--- src/rtl/tlc_pkg.sv ---
// Shared types and helpers for the traffic-light lamp guard.
package tlc_pkg;

    typedef enum logic [1:0] {
        IDLE  = 2'd0,
        RUN   = 2'd1,
        FAULT = 2'd2
    } state_t;

    typedef enum logic [1:0] {
        NONE   = 2'd0,
        RED    = 2'd1,
        YELLOW = 2'd2,
        GREEN  = 2'd3
    } lamp_t;

    localparam logic [1:0] FC_NONE  = 2'd0;
    localparam logic [1:0] FC_MULTI = 2'd1;
    localparam logic [1:0] FC_SEQ   = 2'd2;
    localparam logic [1:0] FC_DARK  = 2'd3;

    // Legal phase successor: RED -> YELLOW -> GREEN -> RED.
    function automatic lamp_t lamp_succ(input lamp_t l);
        lamp_t s;
        s = NONE;
        case (l)
            RED:     s = YELLOW;
            YELLOW:  s = GREEN;
            GREEN:   s = RED;
            default: s = NONE;
        endcase
        return s;
    endfunction

endpackage

--- src/rtl/tlc_flash_gen.sv ---
// Flash pattern generator: on for FLASH_HALF cycles, off for FLASH_HALF cycles.
// flash_on is a look-ahead of the counter value taken on the coming edge, so the
// parent can register it into lamp_y on the same edge the counter advances.
module tlc_flash_gen #(
    parameter int unsigned FLASH_HALF = 4,
    parameter int unsigned CNT_W      = 8
) (
    input  logic clk,
    input  logic reset_n,
    input  logic enable,
    input  logic restart,
    output logic flash_on
);

    // One extra bit so a full period of 2*FLASH_HALF fits for any legal FLASH_HALF.
    localparam int unsigned FW     = CNT_W + 1;
    localparam int unsigned PERIOD = 2 * FLASH_HALF;

    logic [FW-1:0] flash_cnt;
    logic [FW-1:0] cnt_nxt;

    // Next count: cleared on restart or while idle, wraps at PERIOD-1.
    always_comb begin
        cnt_nxt = '0;
        if (restart || !enable) begin
            cnt_nxt = '0;
        end else if (flash_cnt == FW'(PERIOD - 1)) begin
            cnt_nxt = '0;
        end else begin
            cnt_nxt = flash_cnt + FW'(1);
        end
    end

    assign flash_on = (cnt_nxt < FW'(FLASH_HALF));

    // Counter register.
    always_ff @(posedge clk or negedge reset_n) begin
        if (!reset_n) begin
            flash_cnt <= '0;
        end else begin
            flash_cnt <= cnt_nxt;
        end
    end

endmodule

--- src/rtl/tlc_lamp_guard.sv ---
// Lamp guard: passes legal controller lamp patterns to the lamps with one cycle
// of latency, and on conflict / bad order / prolonged dark latches a fault code
// and flashes yellow until fault_clr or reset.
module tlc_lamp_guard
    import tlc_pkg::*;
#(
    parameter int unsigned FLASH_HALF = 4,
    parameter int unsigned DARK_MAX   = 8,
    parameter int unsigned CNT_W      = 8
) (
    input  logic       clk,
    input  logic       reset_n,
    input  logic       r,
    input  logic       g,
    input  logic       y,
    input  logic       fault_clr,
    output logic       lamp_r,
    output logic       lamp_g,
    output logic       lamp_y,
    output logic       fault,
    output logic [1:0] fault_code
);

    state_t           state,     state_nxt;
    lamp_t            last_lamp, last_nxt;
    logic [CNT_W-1:0] dark_cnt,  dark_nxt;
    logic             lamp_r_nxt, lamp_g_nxt, lamp_y_nxt, fault_nxt;
    logic [1:0]       code_nxt;
    logic             enter_c;
    logic [1:0]       enter_code_c;
    logic             multi_c;
    lamp_t            in_lamp_c;
    logic             flash_on;

    tlc_flash_gen #(
        .FLASH_HALF (FLASH_HALF),
        .CNT_W      (CNT_W)
    ) u_flash (
        .clk      (clk),
        .reset_n  (reset_n),
        .enable   (state == FAULT),
        .restart  (enter_c),
        .flash_on (flash_on)
    );

    // Classify the sampled request pattern.
    always_comb begin
        multi_c   = (r & g) | (r & y) | (g & y);
        in_lamp_c = NONE;
        if (r) begin
            in_lamp_c = RED;
        end else if (y) begin
            in_lamp_c = YELLOW;
        end else if (g) begin
            in_lamp_c = GREEN;
        end
    end

    // Next state and next registered outputs; fault checks ordered multi > seq > dark.
    always_comb begin
        state_nxt    = state;
        last_nxt     = last_lamp;
        dark_nxt     = dark_cnt;
        lamp_r_nxt   = 1'b0;
        lamp_g_nxt   = 1'b0;
        lamp_y_nxt   = 1'b0;
        fault_nxt    = 1'b0;
        code_nxt     = FC_NONE;
        enter_c      = 1'b0;
        enter_code_c = FC_NONE;

        case (state)
            IDLE: begin
                if (multi_c) begin
                    enter_c      = 1'b1;
                    enter_code_c = FC_MULTI;
                end else if (in_lamp_c == RED) begin
                    state_nxt  = RUN;
                    last_nxt   = RED;
                    dark_nxt   = '0;
                    lamp_r_nxt = 1'b1;
                end else if (in_lamp_c != NONE) begin
                    enter_c      = 1'b1;
                    enter_code_c = FC_SEQ;
                end
            end
            RUN: begin
                if (multi_c) begin
                    enter_c      = 1'b1;
                    enter_code_c = FC_MULTI;
                end else if (in_lamp_c != NONE) begin
                    if (in_lamp_c == last_lamp || in_lamp_c == lamp_succ(last_lamp)) begin
                        last_nxt   = in_lamp_c;
                        dark_nxt   = '0;
                        lamp_r_nxt = r;
                        lamp_g_nxt = g;
                        lamp_y_nxt = y;
                    end else begin
                        enter_c      = 1'b1;
                        enter_code_c = FC_SEQ;
                    end
                end else if (dark_cnt >= CNT_W'(DARK_MAX - 1)) begin
                    enter_c      = 1'b1;
                    enter_code_c = FC_DARK;
                end else begin
                    dark_nxt = dark_cnt + CNT_W'(1);
                end
            end
            FAULT: begin
                if (fault_clr) begin
                    state_nxt = IDLE;
                    last_nxt  = NONE;
                    dark_nxt  = '0;
                end else begin
                    fault_nxt  = 1'b1;
                    code_nxt   = fault_code;
                    lamp_y_nxt = flash_on;
                end
            end
            default: begin
                enter_c      = 1'b1;
                enter_code_c = FC_SEQ;
            end
        endcase

        if (enter_c) begin
            state_nxt  = FAULT;
            dark_nxt   = '0;
            fault_nxt  = 1'b1;
            code_nxt   = enter_code_c;
            lamp_r_nxt = 1'b0;
            lamp_g_nxt = 1'b0;
            lamp_y_nxt = 1'b1;
        end
    end

    // State and output registers.
    always_ff @(posedge clk or negedge reset_n) begin
        if (!reset_n) begin
            state      <= IDLE;
            last_lamp  <= NONE;
            dark_cnt   <= '0;
            lamp_r     <= 1'b0;
            lamp_g     <= 1'b0;
            lamp_y     <= 1'b0;
            fault      <= 1'b0;
            fault_code <= FC_NONE;
        end else begin
            state      <= state_nxt;
            last_lamp  <= last_nxt;
            dark_cnt   <= dark_nxt;
            lamp_r     <= lamp_r_nxt;
            lamp_g     <= lamp_g_nxt;
            lamp_y     <= lamp_y_nxt;
            fault      <= fault_nxt;
            fault_code <= code_nxt;
        end
    end

endmodule
--- config.mk ---
export PLATFORM = asap7
export DESIGN_NAME = tlc_lamp_guard
export DESIGN_NICKNAME = d
export VERILOG_FILES = /design/src/rtl/tlc_pkg.sv /design/src/rtl/tlc_flash_gen.sv /design/src/rtl/tlc_lamp_guard.sv
export SDC_FILE = /design/constraint.sdc
export NUM_CORES = 1
export LEC_CHECK = 0
export ABC_AREA = 1
export BUFFER_PORTS_ARGS = -buffer_cell BUFx4_ASAP7_75t_R
export CORE_MARGIN = 1
export CORE_UTILIZATION = 61
export CORNER = BC
export CTS_BUF_LIST = BUFx4_ASAP7_75t_R BUFx8_ASAP7_75t_R
export DETAILED_ROUTE_END_ITERATION = 7
export HOLD_SLACK_MARGIN = 6.0
export PLACE_DENSITY = 0.8
export SETUP_SLACK_MARGIN = 10.0
export SYNTH_ARGS = -nofsm -noshare
export SYNTH_HDL_FRONTEND = slang
export SYNTH_HIERARCHICAL = 1
export SYNTH_MINIMUM_KEEP_SIZE = 0
export SYNTH_SLANG_ARGS = --single-unit
--- constraint.sdc ---
# times in ps, capacitances in fF
create_clock -name clk -period 616 [get_ports clk]
set_input_delay 92.4 -clock clk [delete_from_list [all_inputs] [get_ports clk]]
set_output_delay 92.4 -clock clk [all_outputs]
set_load 10 [all_outputs]
# Yosys cells after proc, flatten, opt, wreduce, memory -nomap -nowiden
# Cells that the tools add are included.
# Widths: inputs -> output; s select.
[totals] regBits=27 latch_bits=0 ramBits=0 rom_bits=0 in_bits=6 word_cells=116 n_memories=0
[classes] add_sub_neg=2 n_mul=0 n_div=0 magnitude_cmp=2 eq_ne=21 n_shift=0 n_mux=66 bitwise=5 n_reduce_logical=11
[ops] cell="$mux 8" n=8
[ops] cell="$mux 2" n=22
[ops] cell="$mux 1" n=26
[ops] cell="$pmux 8 s3" n=1
[ops] cell="$mux 9" n=2
[ops] cell="$pmux 2 s3" n=3
[ops] cell="$reduce_and 7->1" n=2
[ops] cell="$ne 2x2->1 const B" n=6
[ops] cell="$add 9x1->9 const B" n=1
[ops] cell="$eq 9x3->1 const B" n=1
[ops] cell="$lt 9x3->1 const B" n=1
[ops] cell="$ne 3x2->1 const B" n=3
[ops] cell="$add 8x1->8 const B" n=1
[ops] cell="$ge 8x3->1 const B" n=1
[ops] cell="$ne 4x3->1 const B" n=2
[ops] cell="$eq 2x1->1 const B" n=3
[ops] cell="$eq 2x2->1 const B" n=3
[ops] cell="$reduce_bool 3->1" n=2
[ops] cell="$eq 2x2->1" n=2
[ops] cell="$pmux 1 s2" n=2
[ops] cell="$pmux 2 s2" n=1
[ops] cell="$reduce_and 4->1" n=1
[ops] cell="$reduce_bool 4->1" n=1
[ops] cell="$and 1x1->1" n=3
[ops] cell="other kinds (7)" n=9

# Depth between registers and ports, before layout
# Gate-level depths: netlist (run 1).
[depth] ltp_word=19 ltp_mapped=18 depth_no_buf=17

# Modules after synthesis
# Netlist (run 1), hierarchy kept.
[by_module_without_submodules] module="tlc_lamp_guard" n_inst=1 cells_per_inst=98 area_per_inst_um2=13.195 seq_area_each_um2=4.928
[by_module_without_submodules] module="tlc_flash_gen" n_inst=1 cells_per_inst=67 area_per_inst_um2=8.835 seq_area_each_um2=3.412

# Least setup slack after synthesis (run 1)
# Ideal clock, no wire load.
[synth_path] kind="input to register" startpoint="input g" endpoint="register lamp_y" setup_time_ps=14.9 t_arrival_ps=319.8 t_required_ps=601.1 path_slack_ps=281.2 stages=17 path_cell_list="BUFx6f -> OAI21x1 -> NAND2x1 -> NAND2x1 -> NAND2x2 -> AOI21x1 -> NOR3x2 -> NOR2x2 -> INVx1 -> AND2x4 -> INVx1 -> NOR2x1 -> NAND2x1 -> NAND3x1 -> NOR2x1 -> AOI22x1 -> NAND2x1"
[synth_between] elab_chain_cells=15 elab_cells_between_ends=28 cone_classes="order compare (1); eq/ne (3); mux (17); bitwise (4); reduce/logical (3)"
[synth_lines] element="from (decl)" line_no="tlc_lamp_guard.sv:14" rtl="input logic g,"
[synth_lines] element="$mux 2" line_no="tlc_lamp_guard.sv:54" rtl="end else if (g) begin"
[synth_lines] element="$mux 2" line_no="tlc_lamp_guard.sv:52" rtl="end else if (y) begin"
[synth_lines] element="$mux 2" line_no="tlc_lamp_guard.sv:50" rtl="if (r) begin"
[synth_lines] element="$eq 2x2->1" line_no="tlc_lamp_guard.sv:92" rtl="if (in_lamp_c == last_lamp || in_lamp_c == lamp_succ(last_lamp)) begin"
[synth_lines] element="$logic_or 1x1->1" line_no="tlc_lamp_guard.sv:92"
[synth_lines] element="$mux 1" line_no="tlc_lamp_guard.sv:92"
[synth_lines] element="$mux 1" line_no="tlc_lamp_guard.sv:91" rtl="end else if (in_lamp_c != NONE) begin"
[synth_lines] element="$mux 1" line_no="tlc_lamp_guard.sv:88" rtl="if (multi_c) begin"
[synth_lines] element="[1 not listed]"
[synth_lines] element="via enter_c" line_no="tlc_lamp_guard.sv:29" rtl="logic enter_c;"
[synth_lines] element="$logic_or 1x1->1 (*)" line_no="tlc_flash_gen.sv:25" rtl="if (restart || !enable) begin"
[synth_lines] element="$mux 9 (*)" line_no="tlc_flash_gen.sv:25"
[synth_lines] element="$lt 9x3->1 (*)" line_no="tlc_flash_gen.sv:34" rtl="assign flash_on = (cnt_nxt < FW'(FLASH_HALF));"
[synth_lines] element="via flash_on" line_no="tlc_lamp_guard.sv:33" rtl="logic flash_on;"
[synth_lines] element="$mux 1 (*)" line_no="tlc_lamp_guard.sv:110" rtl="if (fault_clr) begin"
[synth_lines] element="$pmux 1 s2 (*)" line_no="tlc_lamp_guard.sv:72" rtl="case (state)"
[synth_lines] element="$mux 1 (*)" line_no="tlc_lamp_guard.sv:126" rtl="if (enter_c) begin"
[synth_lines] element="via lamp_y_nxt" line_no="tlc_lamp_guard.sv:27" rtl="logic lamp_r_nxt, lamp_g_nxt, lamp_y_nxt, fault_nxt;"
[synth_lines] element="to (signal assigned)" line_no="tlc_lamp_guard.sv:154" rtl="lamp_y <= lamp_y_nxt;"
[synth_lines] element="to (decl)" line_no="tlc_lamp_guard.sv:19" rtl="output logic lamp_y,"
# Mark *: on every way through the listed nets, which the timed path passes. The rest lies on a longest branch.
# A chain may end at the register's enable or synchronous reset.

# Final worst setup path (run 1)
[layout_path] startpoint="input r" endpoint="register lamp_y"
[layout_between] elab_chain_cells=13 elab_cells_between_ends=26 cone_classes="order compare (1); eq/ne (3); mux (15); bitwise (4); reduce/logical (3)"
[layout_lines] element="from (decl)" line_no="tlc_lamp_guard.sv:13" rtl="input logic r,"
[layout_lines] element="$mux 2" line_no="tlc_lamp_guard.sv:50"
[layout_lines] element="$eq 2x2->1" line_no="tlc_lamp_guard.sv:92"
[layout_lines] element="$logic_or 1x1->1" line_no="tlc_lamp_guard.sv:92"
[layout_lines] element="$mux 1" line_no="tlc_lamp_guard.sv:92"
[layout_lines] element="$mux 1" line_no="tlc_lamp_guard.sv:91"
[layout_lines] element="$mux 1" line_no="tlc_lamp_guard.sv:88"
[layout_lines] element="$pmux 1 s3 (*)" line_no="tlc_lamp_guard.sv:72"
[layout_lines] element="via enter_c" line_no="tlc_lamp_guard.sv:29"
[layout_lines] element="$logic_or 1x1->1 (*)" line_no="tlc_flash_gen.sv:25"
[layout_lines] element="$mux 9 (*)" line_no="tlc_flash_gen.sv:25"
[layout_lines] element="$lt 9x3->1 (*)" line_no="tlc_flash_gen.sv:34"
[layout_lines] element="via flash_on" line_no="tlc_lamp_guard.sv:33"
[layout_lines] element="$mux 1 (*)" line_no="tlc_lamp_guard.sv:110"
[layout_lines] element="$pmux 1 s2 (*)" line_no="tlc_lamp_guard.sv:72"
[layout_lines] element="$mux 1 (*)" line_no="tlc_lamp_guard.sv:126"
[layout_lines] element="via lamp_y_nxt" line_no="tlc_lamp_guard.sv:27"
# Marks and branches as above.

==> results of run 1 <==
==> registers in the layout, summed over array words and instances (netlist names) <==
name               cells
lamp_r                 1
fault                  1
dark_cnt               3
u_flash/flash_cnt      9
last_lamp              2
lamp_g                 1
lamp_y                 1
fault_code             2
state                  2
==> synth_stat cells <==
cell type and instances:
AND3x2 1, BUFx2 1, AND2x2 6, BUFx6f 2, AND3x1 7, XOR2x2 2
OR3x1 1, OAI21x1 14, AOI22x1 1, AO21x2 2, DFFASRHQNx1 22, NOR3x2 1
TIEHIx1 2, INVx1 26, OAI22x1 1, BUFx3 1, NAND2x2 3, INVx3 1
NOR3x1 3, AOI21x1 11, AO21x1 3, NAND2x1 18, NOR2x2 4, AND4x1 1
OR4x1 1, NOR2x1 17, AND2x4 1, OA21x2 1, NAND3x1 6, INVx2 4
OA211x2 1
==> final cells by class <==
type                       instances  area (um^2)  share of cell area, %
clock buffer                       4       0.4811                  1.903
inverter                          31        1.443                  5.709
multi-input combinational        106        11.71                  46.31
sequential                        22        8.340                  32.99
tap                               42        1.225                  4.844
tie                               22       0.9623                  3.806
timing repair buffer              11        1.123                  4.441
==> metal layers <==
metal | share of wire (%) | routed length (um) | GRT usage [%] | vias to the layer above
M1 | - | - | - | 557
M2 | 39 | 133 | 15.06 | 766
M3 | 52 | 178 | 14.38 | 55
M4 | 5.9 | 20 | 1.446 | 10
M5 | 2.1 | 7 | 1.909 | 0
M6 | 0 | 0 | 0 | 0
M7 | 0 | 0 | 0 | -
==> where the power goes <==
group	internal, mW	leakage [nW]	switching (mW)
Sequential	0.0530	2.31	0.0101
Combinational	0.0420	9.05	0.0743
Clock	0.0190	0.381	0.0167
==> worst reg2reg max path, stage delays in order (launching register included) <==
cell and delay (ps):
DFFASRHQNx1 52, INVx2 21, NAND2x1 16, NOR2x1 23
AND3x2 35, NOR3x2 23, NOR2x2 17, INVx1 12
AND2x4 23, INVx1 15, NOR2x1 12, NAND2x1 13
NAND3x1 10, NOR2x1 10, AOI22x1 10, NAND2x1 10
==> cell usage in the layout, fill, tap and decap left out, drive strengths merged <==
cell and n:
OAI22 1, NAND3 6, AO21 5, NAND2 21, AND3 8, OAI21 14, INV 31, XOR2 2
OR3 1, OA211 1, AOI21 11, NOR3 4, AND4 1, OA21 1, NOR2 21, BUF 15
DFFASRHQN 22, AOI22 1, TIEHI 22, OR4 1, AND2 7
==> stage by stage <==
stage | std cells | instance area, um^2 | utilization, % | hold WS, ps | setup WS [ps]
detailed placement | 234 | 24.80 | 73.64 | 38.96 | 255.3
global placement | 234 | 24.80 | 73.64 | 37.76 | 257.6
floorplan | 185 | 22.91 | - | 36.23 | 281.2
finish | 238 | 25.28 | 75.06 | 38.67 | 291.1
CTS | 238 | 25.28 | 75.06 | 39.07 | 293.9
global route | 238 | 25.28 | 75.06 | 39.86 | 283.9
==> final timing paths <==
path | startpoint | slack, ps | cells past startpoint | end
min in group asynchronous | reset_n | 58 | 1 | last_lamp[1]
min reg2reg | dark_cnt[2] | 39 | 1 | dark_cnt[2]
max | r | 291 | 17 | lamp_y
min | dark_cnt[2] | 39 | 1 | dark_cnt[2]
max reg2reg | state[0] | 305 | 15 | lamp_y
max in group asynchronous | reset_n | 546 | 1 | fault_code[0]
==> kinds of logic (layout without fill, tap and decap cells) <==
kind of cell           Yosys count  in the layout
other                            2             22
AND/OR/NAND/NOR                 70             70
AO/OA/AOI/OAI                   34             34
XOR/XNOR                         2              2
buffers and inverters           35             46
flip-flops                      22             22
==> results.yml, run 1 <==
synthesis:
  syn_area_um2: 22.03
  synth_compound_area_share_pct: 17.67
  yosys_warnings: 33
  yosys_register_bits: 22
  synth_simple_gate_area_share_pct: 34.02
  ys_types: 31
  synthDominantCellAreaShare_pct: 37.86
  synth_comb_area_leader: "simple AND/OR/NAND/NOR gates"
  synth_xor_area_share_pct: 1.456
  synth_area_leaders: "DFFASRHQNx1 38%, OAI21x1 7.4%, NAND2x1 7.1%"
  yosysTopAreaCell: "DFFASRHQNx1"
  synth-adder-area-share_pct: 0
  synth_area_per_cell_um2: 0.1335
  ys_seq_area_share_pct: 37.86
  netlist_instances: 165
timing:
  finalSetupTns_ps: 0
  skew_ps: 1.713
  drv_slew: 0
  maxSlewHeadroom_pct: 83.20
  fin_crit_sh_pct: 52.75
  hold_violations: 0
  worst_slew_pin_slew_ps: 53.77
  period_needed_ps: 324.9
  fmax_mhz: 3077
  setup_viol: 0
  rsz0062_at_grt: "false"
grt:
  grt.total_usage_pct: 6.748
  grt_max_degree: 23
  gr-total-overflow: 0
  grt_pass1_vias: 1304
  grt_pass1_wl_um: 576
clock_tree:
  cts_hold_buf: 0
  cts_tree: "built"
  clock_sinks: 22
  cts_resized: 0
  cts_made_buffers: 3
  clk_pin_slew_ps: 18
  htreeDepth: 1
  cts_buffer_depth: 2
  cts_setup_buffers: 0
  clk_latency_ps: 39
  cts_root_buffer: "BUFx4"
placed_design:
  io_buffers: 11
  dp_hpwl_um: 272.3
  gp_congestion: 0.5027
worst_setup_path:
  max_stage_delay_ps: 23
  cp_top_family: "simple AND/OR/NAND/NOR gates"
  path_class: "input port to flip-flop"
  cp_max_fo: 7
  crit_path_frequent_cell: "NAND2x1"
  crit_path_cell_trace: "BUFx4, INVx3, OAI21x1, AOI21x1, NAND2x1, AOI21x1, NOR3x2, NOR2x2, INVx1, AND2x4, INVx1, NOR2x1, NAND2x1, NAND3x1, NOR2x1, AOI22x1, NAND2x1"
  cp.arrival_ps: 351
  cpMaxStageDelayCell: "NOR3x2"
  critPathCaptureType: "flip-flop"
  cp-start-kind: "input port"
  path_buf_inv: 4
  crit_required_ps: 642
finish:
  fin_nets: 203
  area_growth_pct: 14.76
  n_fill_cell: 165
  antenna_cells: 0
  drive_gt1_share_pct: 21.43
floorplanning:
  floorplan.initialDensity_pct: 65.41
  row_count: 21
  num_io_pins: 12
  die-area_um2: 64.14
  die_x_um: 8.009
  core_um2: 33.68
  die_h_um: 8.009
power:
  ir_drop_uv: 2370
  leakage_nw: 11.74
  total_power_mw: 0.2151
  powerDensity_nw_per_um2: 8508
detailed_routing:
  initialDrtViolationCount: 22
  antenna_left: 0
  avgRoutedWirePerCell_um: 1.429
  vias: 1388
  firstDrtPassIters: 2
  drc: 0
  totalWireLength_um: 340
  vias_per_cell: 5.832
flow_run:
  drv_cap: 0
hold_path:
  hold_class: "flip-flop to flip-flop"
run_status:
  status: "finished, final reports clean"
No activity file was read; power rests on OpenSTA's default activity.
==> run 2, diff against run 1 <==
--- a/config.mk
+++ b/config.mk
@@ -8,12 +8,12 @@
 export ABC_AREA = 1
 export BUFFER_PORTS_ARGS = -buffer_cell BUFx4_ASAP7_75t_R
 export CORE_MARGIN = 1
-export CORE_UTILIZATION = 61
+export CORE_UTILIZATION = 56
 export CORNER = BC
 export CTS_BUF_LIST = BUFx4_ASAP7_75t_R BUFx8_ASAP7_75t_R
 export DETAILED_ROUTE_END_ITERATION = 7
 export HOLD_SLACK_MARGIN = 6.0
-export PLACE_DENSITY = 0.8
+export PLACE_DENSITY = 0.78
 export SETUP_SLACK_MARGIN = 10.0
 export SYNTH_ARGS = -nofsm -noshare
 export SYNTH_HDL_FRONTEND = slang
==> constraint.sdc (replaced) <==
# times in ps, capacitances in fF
create_clock -name clk -period 280 [get_ports clk]
set_input_delay 42 -clock clk [delete_from_list [all_inputs] [get_ports clk]]
set_output_delay 42 -clock clk [all_outputs]
set_load 10 [all_outputs]
==> run 2 against run 1 <==
Net effect:
- cell area increased by 6.4%
- first-iteration DRC count increased by 95%
- hold slack got worse by 31 ps
- clock-buffer cell count unchanged
- sequential share of layout area decreased by 2.0 points
- critical path depth decreased by 1
- critical endpoint unchanged
- highest routed layer unchanged
- clock skew increased by 0.76 ps
- total power increased by 130%
- final cell count increased by 6.7%
- flip-flop and latch count unchanged
- routed wire length increased by 2.4%
==> results.yml, run 2 (synthesis results as in run 1) <==
run_status:
  status: "finished, final reports clean"
clock_tree:
  cts_tree: "built"
  cts_root_buffer: "BUFx4"
  clk_pin_slew_ps: 17
  htreeDepth: 1
  cts_buffer_depth: 2
  cts_made_buffers: 3
  clock_sinks: 22
  clk_latency_ps: 40
detailed_routing:
  avgRoutedWirePerCell_um: 1.370
  vias_per_cell: 5.705
  firstDrtPassIters: 2
  vias: 1449
  antenna_left: 0
  initialDrtViolationCount: 43
  totalWireLength_um: 348
  drc: 0
grt:
  gr-total-overflow: 0
  grt_max_degree: 23
  grt.total_usage_pct: 7.013
  grt_pass1_wl_um: 611
  grt_pass1_vias: 1448
timing:
  finalSetupTns_ps: 0
  holdWs_ps: 7.492
  fmax_mhz: 3873
  skew_ps: 2.472
  drv_slew: 0
  hold_violations: 0
  worst_slew_pin_slew_ps: 53.33
  fin_crit_sh_pct: 92.22
  rsz0062_at_grt: "false"
  layout_setup_ws_ps: 21.78
  setup_viol: 0
  maxSlewHeadroom_pct: 83.33
  period_needed_ps: 258.2
finish:
  antenna_cells: 0
  largest_reg_flops: 9
  fin_nets: 217
  drive_gt1_share_pct: 28.57
  finalNonFillerCells: 254
  final_area_um2: 26.90
  n_fill_cell: 219
  regMostFlops: "u_flash/flash_cnt"
  multiInputGateArea_um2: 11.87
  regArea_um2: 8.340
  reg_top3: "u_flash/flash_cnt (9), dark_cnt (3)"
  layout_commonest_cell: "INVx1"
  area_growth_pct: 22.11
  layout_common_cells: "23 x INVx1, 22 x DFFASRHQNx1, 22 x TIEHIx1"
placed_design:
  io_buffers: 11
  dp_hpwl_um: 291.9
  dp_slack_ps: 7.345
  gp_congestion: 0.4970
  placed_area_um2: 26.33
  dp_cells: 249
worst_setup_path:
  path_class: "flip-flop to flip-flop"
  r2r_end: "lamp_y"
  crit_path_cell_trace: "INVx1, AOI21x1, INVx2, NAND2x2, AOI21x1, NOR3x2, NOR2x2, INVx2, AND2x4, INVx3, NOR2x1, NAND2x1, NAND3x1, NOR2x1, AOI22x1, NAND2x1"
  cp_top_family: "simple AND/OR/NAND/NOR gates"
  rr_startpoint: "last_lamp[0]"
  cp-start-kind: "flip-flop"
  reg2regPathDepth: 16
  critPathCaptureType: "flip-flop"
  cpMaxStageDelayCell: "DFFASRHQNx1"
  cp_max_fo: 6
  crit_required_ps: 307
  max_stage_delay_ps: 51
  r2r_setup_slack_ps: 22
  cp.arrival_ps: 285
  path_buf_inv: 4
power:
  powerDensity_nw_per_um2: 18640
  leakage_nw: 13.21
  ir_drop_uv: 6355
floorplanning:
  die_x_um: 8.272
  num_io_pins: 12
  core_um2: 36.89
  floorplan.initialDensity_pct: 59.72
  die_h_um: 8.272
  row_count: 22
  die-area_um2: 68.43
flow_run:
  drv_cap: 0
hold_path:
  hold_class: "input port to asynchronous set/reset pin"
[run 2: changes by cell type in the layout (fill, tap and decap cells not counted), sizes merged]
cell  change
BUF      +14
[run 2: layer usage]
| metal | global-route usage (%) | vias up | routed length (um) |
|---|---|---|---|
| M1 | - | 584 | - |
| M2 | 13.63 | 810 | 117 |
| M3 | 16.34 | 43 | 203 |
| M4 | 0.9828 | 12 | 15 |
| M5 | 2.771 | 0 | 11 |
| M6 | 0 | 0 | 0 |
| M7 | 0 | - | 0 |
[run 2: how the worst max path moves through the flow]
| stage | from | end | slack, ps | depth (start not counted) |
|---|---|---|---|---|
| floorplan | y | lamp_y | 4 | 18 |
| global placement | r | lamp_y | 11 | 17 |
| detailed placement | r | lamp_y | 7 | 18 |
| CTS | state[1] | lamp_y | 20 | 15 |
| global route | last_lamp[0] | lamp_y | 10 | 16 |
| finish | last_lamp[0] | lamp_y | 22 | 16 |
[run 2: layout make-up]
class	instances	share of cell area [%]
timing repair buffer	25	9.160
multi-input combinational	106	44.12
inverter	31	5.583
tie	22	3.577
clock buffer	4	1.789
sequential	22	31.00
tap	44	4.770
[run 2: what timing repair did]
action / CTS / global route
setup buffers: 0 / 1
resized for setup: 0 / 0
setup endpoints to repair: 0 / 1
hold buffers: 0 / 0
[run 2: power breakdown]
part | switching, mW | internal, mW
Combinational | 0.172 | 0.114
Clock | 0.0353 | 0.0418
Sequential | 0.0223 | 0.116
Total | 0.230 | 0.272
[run 2: per-stage QoR]
stage                     power [mW]  util (%)
after detailed placement      0.4234     71.38
after global routing          0.5180     72.92
after global placement        0.4205     71.38
after CTS                     0.4994     72.69
after floorplan               0.3600         -
final                         0.5015     72.92
